## config.mk

```make
export PLATFORM = ihp-sg13g2
export DESIGN_NAME = sd_cmd_engine
export DESIGN_NICKNAME = d
export VERILOG_FILES = /design/src/rtl/sd_cmd_engine.sv
export SDC_FILE = /design/constraint.sdc
export NUM_CORES = 1
export LEC_CHECK = 0
export ABC_AREA = 0
export BUFFER_PORTS_ARGS = -buffer_cell sg13g2_buf_2
export CORE_MARGIN = 17
export CORE_UTILIZATION = 48
export DETAILED_ROUTE_END_ITERATION = 7
export MAX_ROUTING_LAYER = Metal4
export PLACE_DENSITY = 0.67
export SLEW_MARGIN = 10
export SYNTH_ARGS = -nofsm -noshare
export SYNTH_HDL_FRONTEND = slang
export SYNTH_SLANG_ARGS = --single-unit
export TNS_END_PERCENT = 5
```

## constraint.sdc

```tcl
create_clock -name clk_i -period 2.6 [get_ports clk_i]
set_clock_uncertainty 0.15 [all_clocks]
set_input_delay 0.52 -clock clk_i [delete_from_list [all_inputs] [get_ports clk_i]]
set_output_delay 0.52 -clock clk_i [all_outputs]
set_load 0.02 [all_outputs]
```

## src/rtl/sd_cmd_engine.sv

```systemverilog
// sd_cmd_engine: builds the 48-bit SD command frame (with CRC7), shifts it
// out on the CMD line at the tick rate, then optionally captures and checks
// the 48-bit card response for the card-initialisation FSM.
module sd_cmd_engine #(
  parameter int RESP_TIMEOUT = 64
) (
  input  logic        clk_i,
  input  logic        rst_i,
  input  logic        tick_i,
  input  logic        start_i,
  input  logic [5:0]  cmd_index_i,
  input  logic [31:0] cmd_arg_i,
  input  logic        resp_expected_i,
  input  logic        resp_crc_chk_i,
  output logic        busy_o,
  output logic        done_o,
  output logic        resp_timeout_o,
  output logic        resp_crc_err_o,
  output logic [47:0] resp_data_o,
  output logic        cmd_out_o,
  output logic        cmd_oe_o,
  input  logic        cmd_in_i
);

  localparam int TO_W = $clog2(RESP_TIMEOUT + 1);

  typedef enum logic [2:0] {
    S_IDLE,
    S_TX,
    S_WAIT,
    S_RX,
    S_FIN
  } state_t;

  // CRC7 (x^7 + x^3 + 1, init 0) over 40 bits, MSB first
  function automatic logic [6:0] crc7(input logic [39:0] data);
    logic [6:0] crc;
    logic       fb;
    crc = 7'd0;
    for (int i = 39; i >= 0; i--) begin
      fb  = data[i] ^ crc[6];
      crc = {crc[5:0], 1'b0} ^ (fb ? 7'h09 : 7'h00);
    end
    return crc;
  endfunction

  state_t            state_q, state_d;
  logic [47:0]       frame_q, frame_d;
  logic [5:0]        bitCnt_q, bitCnt_d;
  logic [TO_W-1:0]   toCnt_q, toCnt_d;
  logic [47:0]       respData_q, respData_d;
  logic              respTimeout_q, respTimeout_d;
  logic              respCrcErr_q, respCrcErr_d;
  logic              respExp_q, respExp_d;
  logic              crcChk_q, crcChk_d;
  logic              cmdOut_q, cmdOut_d;
  logic              cmdOe_q, cmdOe_d;
  logic [39:0]       header;

  assign header = {2'b01, cmd_index_i, cmd_arg_i};

  // State and datapath registers; reset releases the CMD line immediately
  always_ff @(posedge clk_i) begin
    if (rst_i) begin
      state_q       <= S_IDLE;
      frame_q       <= '0;
      bitCnt_q      <= '0;
      toCnt_q       <= '0;
      respData_q    <= '0;
      respTimeout_q <= 1'b0;
      respCrcErr_q  <= 1'b0;
      respExp_q     <= 1'b0;
      crcChk_q      <= 1'b0;
      cmdOut_q      <= 1'b1;
      cmdOe_q       <= 1'b0;
    end else begin
      state_q       <= state_d;
      frame_q       <= frame_d;
      bitCnt_q      <= bitCnt_d;
      toCnt_q       <= toCnt_d;
      respData_q    <= respData_d;
      respTimeout_q <= respTimeout_d;
      respCrcErr_q  <= respCrcErr_d;
      respExp_q     <= respExp_d;
      crcChk_q      <= crcChk_d;
      cmdOut_q      <= cmdOut_d;
      cmdOe_q       <= cmdOe_d;
    end
  end

  // Next-state logic: all CMD-line activity advances only on tick cycles
  always_comb begin
    state_d       = state_q;
    frame_d       = frame_q;
    bitCnt_d      = bitCnt_q;
    toCnt_d       = toCnt_q;
    respData_d    = respData_q;
    respTimeout_d = respTimeout_q;
    respCrcErr_d  = respCrcErr_q;
    respExp_d     = respExp_q;
    crcChk_d      = crcChk_q;
    cmdOut_d      = cmdOut_q;
    cmdOe_d       = cmdOe_q;

    case (state_q)
      S_IDLE: begin
        if (start_i) begin
          frame_d       = {header, crc7(header), 1'b1};
          bitCnt_d      = '0;
          toCnt_d       = '0;
          respData_d    = '0;
          respTimeout_d = 1'b0;
          respCrcErr_d  = 1'b0;
          respExp_d     = resp_expected_i;
          crcChk_d      = resp_crc_chk_i;
          state_d       = S_TX;
        end
      end

      S_TX: begin
        if (tick_i) begin
          if (bitCnt_q == 6'd48) begin
            cmdOe_d  = 1'b0;
            cmdOut_d = 1'b1;
            bitCnt_d = '0;
            state_d  = respExp_q ? S_WAIT : S_FIN;
          end else begin
            cmdOe_d  = 1'b1;
            cmdOut_d = frame_q[47];
            frame_d  = {frame_q[46:0], 1'b1};
            bitCnt_d = bitCnt_q + 6'd1;
          end
        end
      end

      S_WAIT: begin
        if (tick_i) begin
          if (!cmd_in_i) begin
            respData_d = {respData_q[46:0], cmd_in_i};
            bitCnt_d   = 6'd1;
            state_d    = S_RX;
          end else if (toCnt_q >= TO_W'(RESP_TIMEOUT - 1)) begin
            toCnt_d       = TO_W'(RESP_TIMEOUT);
            respTimeout_d = 1'b1;
            state_d       = S_FIN;
          end else begin
            toCnt_d = toCnt_q + 1'b1;
          end
        end
      end

      S_RX: begin
        if (tick_i) begin
          respData_d = {respData_q[46:0], cmd_in_i};
          bitCnt_d   = bitCnt_q + 6'd1;
          if (bitCnt_q == 6'd47) begin
            bitCnt_d     = '0;
            state_d      = S_FIN;
            respCrcErr_d = !respData_d[0] ||
                           (crcChk_q && (respData_d[7:1] != crc7(respData_d[47:8])));
          end
        end
      end

      S_FIN: begin
        state_d = S_IDLE;
      end

      default: begin
        state_d = S_IDLE;
      end
    endcase
  end

  assign busy_o         = (state_q == S_TX) || (state_q == S_WAIT) || (state_q == S_RX);
  assign done_o         = (state_q == S_FIN);
  assign resp_timeout_o = respTimeout_q;
  assign resp_crc_err_o = respCrcErr_q;
  assign resp_data_o    = respData_q;
  assign cmd_out_o      = cmdOut_q;
  assign cmd_oe_o       = cmdOe_q;

endmodule
```

# After elaboration in Yosys (flattened, before gate mapping)
# Index checks and enable logic that the tools add are counted.
[totals]
ff_bits = 118
out_inout_bits = 54
in_bits = 45
wordCells = 325
[op_classes]
n_eq_ne = 18
n_addsub = 2
mux = 120
magnitude_cmp = 1
n_bitwise = 153
n_reduce_logical = 20
[ops]
columns = ["operator", "count"]
rows = [
  ["$xor 7x4->7", 73],
  ["$mux 48", 7],
  ["$mux 4", 78],
  ["$pmux 48 s3", 1],
  ["$pmux 48 s2", 1],
  ["$xor 1x1->1", 71],
  ["$mux 6", 7],
  ["$mux 7", 4],
  ["$mux 3", 9],
  ["$pmux 6 s4", 1],
  ["$ne 2x2->1 const B", 10],
  ["$pmux 7 s2", 1],
  ["$eq 6x6->1 const B", 2],
  ["$pmux 3 s4", 1],
  ["$reduce_and 4->1", 3],
  ["$xor 6x4->6", 2],
  ["$reduce_and 5->1", 2],
  ["$mux 1", 8],
  ["$add 7x1->7 const B", 1],
  ["$ge 7x6->1 const B", 1],
  ["$ne 7x7->1", 1],
  ["$reduce_and 7->1", 1],
  ["$add 6x1->6 const B", 1],
  ["$eq 3x2->1 const B", 2],
  ["other kinds (16)", 26],
]

# Longest topological paths before layout
[logic_depth]
word_depth = 119
ltp_mapped = 12
ltp_nobuf = 10

# Least setup slack after synthesis
# No wires, ideal clock.
[synth_path]
kind = "register to register"
startpoint = "reg respData_q[45] (netlist: resp_data_o[45])"
endpoint = "reg respCrcErr_q (netlist: resp_crc_err_o)"
required_time_ps = 2325
path_slack_ps = 556
setup_ps = 125
path_buffers = 0
stages_incl_launch_ff = 11
synth_period_minus_slack_ps = 2044
arrival_time_ps = 1769
cell_sequence = "dfrbpq_1 xor2_1 xnor2_1 xnor2_1 xor2_1 xnor2_1 xnor2_1 xnor2_1 or4_2 a221oi_1 o21ai_1"
[synth_via]
elab_chain_len = 65
elab_cells_between_ends = 105
classes_between = "eq/ne: 1; mux: 33; bitwise: 69; reduce/logical: 2"
[synth_lines]
columns = ["item", "line", "rtl"]
rows = [
  ["start: declaration", "51", "logic [47:0] respData_q, respData_d;"],
  ["start signal: assignment", "81", "respData_q <= respData_d;"],
  ["$xor 1x1->1 *", "41", "fb = data[i] ^ crc[6];"],
  ["$mux 4 *", "42", "crc = {crc[5:0], 1'b0} ^ (fb ? 7'h09 : 7'h00);"],
  ["$xor 5x4->5 *", "42", ""],
  ["$xor 6x4->6 *", "42", ""],
  ["$xor 7x4->7 * (2 in a row)", "42", ""],
  ["$xor 1x1->1", "41", ""],
  ["$mux 4", "42", ""],
  ["$xor 7x4->7 * (4 in a row)", "42", ""],
  ["[43 not listed]", "--", ""],
  ["$mux 4", "42", ""],
  ["$xor 7x4->7 * (3 in a row)", "42", ""],
  ["$ne 7x7->1 *", "160", "(crcChk_q && (respData_d[7:1] != crc7(respData_d[47:8])));"],
  ["$logic_and 1x1->1 *", "160", ""],
  ["$logic_or 1x1->1 *", "159", "respCrcErr_d = !respData_d[0] ||"],
  ["$mux 1 *", "156", "if (bitCnt_q == 6'd47) begin"],
  ["$mux 1 *", "153", "if (tick_i) begin"],
  ["$pmux 1 s2 *", "105", "case (state_q)"],
  ["end signal: assignment", "83", "respCrcErr_q <= respCrcErr_d;"],
  ["end: declaration", "53", "logic respCrcErr_q, respCrcErr_d;"],
]
# Every way passes the cells marked *; elsewhere a longest branch is shown, timed or not. The select of a mux whose other input is x is not followed.
# A chain may end at the register's enable or synchronous reset.

# Worst setup path in the final report
# Same ends and word-level chain as after synthesis.

==> flow_summary.yaml <==
routing:
  drt_first_pass_iters: 4
  route.detailed.wl_per_inst_um: 22.1
  avgViaCountPerCell: 5.32
  drt.antenna.violating_nets: 0
  via_count: 5743
  detailroute.wirelength.metal3_um: 10400
  postRouteWirelength_um: 23800
  drcViolationCount: 0
  wl_metal4_um: 388
  metal2_length_um: 13100
  drt_iter0_drc: 186
clock_network:
  cts_made_buffers: 49
  cts_root_buffer: "sg13g2_buf_8"
  cts_tree: "built"
  cts_post_setup_buffers_inserted: 0
  insertion_delay_ns: 0.37
  cts_hold_repair.buffers: 0
  number_of_cells_upsized_or_downsized_after_cts: 0
  clk_path_buf_depth: 3
  cts_htree_levels: 5
  clkSinkCount: 118
  clkSlewWorstSetupHoldPaths_ns: 0.02
timing:
  post-route-min-period_ns: 2.29
  setup-violations-final: 0
  setup-tns-final_ns: 0
  fanout_violations: 1
  timing.fmax_ghz: 0.436
  tightestPinTransition_ns: 0.367
  timing_max_transition_violations_final: 0
  min_period_over_period_pct: 88.2
  hold_viol: 0
  maxSlewHeadroom_pct: 85.4
  unrepaired_setup_endpoints_after_global_routing: "false"
critical_path:
  critical_path_required_time_ns: 2.69
  reg2reg_depth: 10
  arrival_ns: 2.39
  crit_fanout: 5
  critPathKind: "flip-flop to flip-flop"
  r2r-start: "resp_data_o[45]"
  crit-reg2reg-capture: "resp_crc_err_o"
  r2r_setup_slack_ns: 0.31
  startpoint_type: "flip-flop"
  setup.worst_path.end_class: "flip-flop"
finish:
  regArea_um2: 5780
  drive_above_1_share_pct: 13.7
  n_fill_cell: 1411
  multiInputGateArea_um2: 6190
  area_growth_from_synthesis_to_layout_pct: 27.4
  finalNetCount: 1116
  insertedDiodeCount: 0
  fraction_of_the_core_area_covered_by_cells_at_the_end_of_the_flow_pct: 62.3
synth:
  avg_synthesized_cell_area_um2: 15.8
  post_synth_inst_count: 790
  synthDistinctLibCells: 27
  ys_warn_count: 1
  synth_area_um2: 12400
  postSynth.topFlopCell: "sg13g2_dfrbpq_1"
  share_of_synthesized_area_occupied_by_flip_flops_and_latches_pct: 46.4
  yosys_register_bits: 118
floorplan:
  die_h_um: 195
  fp.dieArea_um2: 38000
  die_x_um: 195
  floorplan.rows: 42
  initial_core_util_pct: 48.9
  ios: 99
  floorplan.tapcells: 0
  core_um2: 25500
global_routing:
  global_route.overflow_total: 0
  grt_antenna_before_repair: 0
  grt_util_all_layers_pct: 11.7
  grt_pass1_wl_um: 38000
  grt_pass1_vias: 6104
  grt_max_degree: 17
hold_path:
  hold_end: "toCnt_q[5]"
  hold_path_depth: 2
  hold_path_startpoint: "toCnt_q[5]"
  worst_hold_path_class: "flip-flop to flip-flop"
status:
  status: "finished with violations"
  violations: "fanout limit"
job:
  maxCapViolations: 0
placement:
  gp_congestion: 0.632
  dp_hpwl_um: 18400
  port_buffers: 98
power_and_ir_drop:
  ir_worst_vdd_mv: 6.74
  power.leakage_nw: 676
  power_density_nw_per_um2: 469
-- placed cells by master (no fill, tap or decap), drive strengths merged --
| cell type | count |
|---|---|
| mux2 | 2 |
| nand3b | 5 |
| nand2b | 10 |
| a21o | 5 |
| nand3 | 7 |
| xnor2 | 124 |
| dfrbpq | 118 |
| a21oi | 61 |
| nand4 | 1 |
| nor3 | 8 |
| or2 | 5 |
| or4 | 2 |
| and3 | 3 |
| a221oi | 2 |
| o21ai | 56 |
| and2 | 47 |
| or3 | 1 |
| tiehi | 118 |
| nor4 | 3 |
| buf | 218 |
| nor2b | 6 |
| a22oi | 52 |
| nor2 | 103 |
| nand2 | 70 |
| inv | 22 |
| xor2 | 30 |
-- sequential cells by signal (all words and copies together) (netlist names) --
register        cells
resp_timeout_o      1
crcChk_q            1
frame_q            48
toCnt_q             7
respExp_q           1
state_q             3
resp_data_o        48
bitCnt_q            6
cmd_oe_o            1
cmd_out_o           1
resp_crc_err_o      1
-- layout make-up --
class	instances	share of cell area, %
Clock inverter	10	0.343
Clock buffer	49	9.49
Timing Repair Buffer	169	8.86
Tie cell	118	5.40
Sequential cell	118	36.5
Multi-Input combinational cell	603	39.0
Inverter	12	0.412
-- cell families after synthesis --
group	count (synthesis)	share of synthesized area, %
and+or+nand+nor	271	17.7
xor gates and xnor gates	154	18.0
AOI/OAI and AO/OA	176	13.8
DFF	118	46.4
other	1	0.0583
buffers and inverters	68	3.79
muxes	2	0.292
-- routing by layer --
metal / global-route usage (%) / vias to the layer above / part of all wire (%)
Metal1: - / 3169 / -
Metal2: 21.1 / 2503 / 55
Metal3: 13.4 / 71 / 43
Metal4: 0 / 0 / 1.6
Metal5: - / - / 0
-- where the power goes --
group	switching, mW	internal, mW
registers	0.114	2.97
logic	1.08	0.719
clock network	0.725	1.83
-- Yosys cell counts (5+ instances only) --
library cell	instances	area, um^2
sg13g2_inv_1	12	65.3
sg13g2_xnor2_1	124	1800
sg13g2_nand2b_1	10	90.7
sg13g2_nand3_1	7	63.5
sg13g2_nor3_1	8	72.6
sg13g2_dfrbpq_1	118	5780
sg13g2_xor2_1	30	435
sg13g2_nor2_1	103	748
sg13g2_and2_1	47	426
sg13g2_or2_1	5	45.4
sg13g2_a21oi_1	61	553
sg13g2_a21o_1	5	63.5
sg13g2_nand2_1	70	508
sg13g2_a22oi_1	52	564
sg13g2_o21ai_1	56	508
sg13g2_nor2b_1	6	54.4
sg13g2_buf_1	56	406
sg13g2_nand3b_1	5	63.5
-- worst max-delay path, stage by stage, from the launching register on --
cell             delay, ns
sg13g2_dfrbpq_1       0.23
sg13g2_xor2_1         0.20
sg13g2_xnor2_1        0.18
sg13g2_xnor2_1        0.14
sg13g2_xor2_1         0.26
sg13g2_xnor2_1        0.16
sg13g2_xnor2_1        0.16
sg13g2_xnor2_1        0.13
sg13g2_or4_2          0.26
sg13g2_a221oi_1       0.20
sg13g2_o21ai_1        0.09
-- through the flow --
step	total power, mW	setup slack [ns]	cell area (um^2)	instances	hold slack (ns)
final	7.44	0.307	15900	1079	0.133
after global placement	4.87	0.327	14300	1020	0.125
after global routing	7.83	0.127	15900	1079	0.142
after CTS	7.46	0.252	15900	1079	0.136
after detailed placement	4.89	0.295	14300	1020	0.130
after floorplan	4.44	0.556	13300	907	0.110
-- worst max path at each step --
| stage | from | endpoint | slack [ns] | depth (start not counted) |
|---|---|---|---|---|
| floorplan | resp_data_o[45] | resp_crc_err_o | 0.56 | 10 |
| global placement | resp_data_o[45] | resp_crc_err_o | 0.33 | 10 |
| detailed placement | resp_data_o[45] | resp_crc_err_o | 0.29 | 10 |
| CTS | resp_data_o[45] | resp_crc_err_o | 0.25 | 10 |
| global route | resp_data_o[45] | resp_crc_err_o | 0.13 | 10 |
| finish | resp_data_o[45] | resp_crc_err_o | 0.31 | 10 |
No activity file was read; power rests on OpenSTA's default activity.
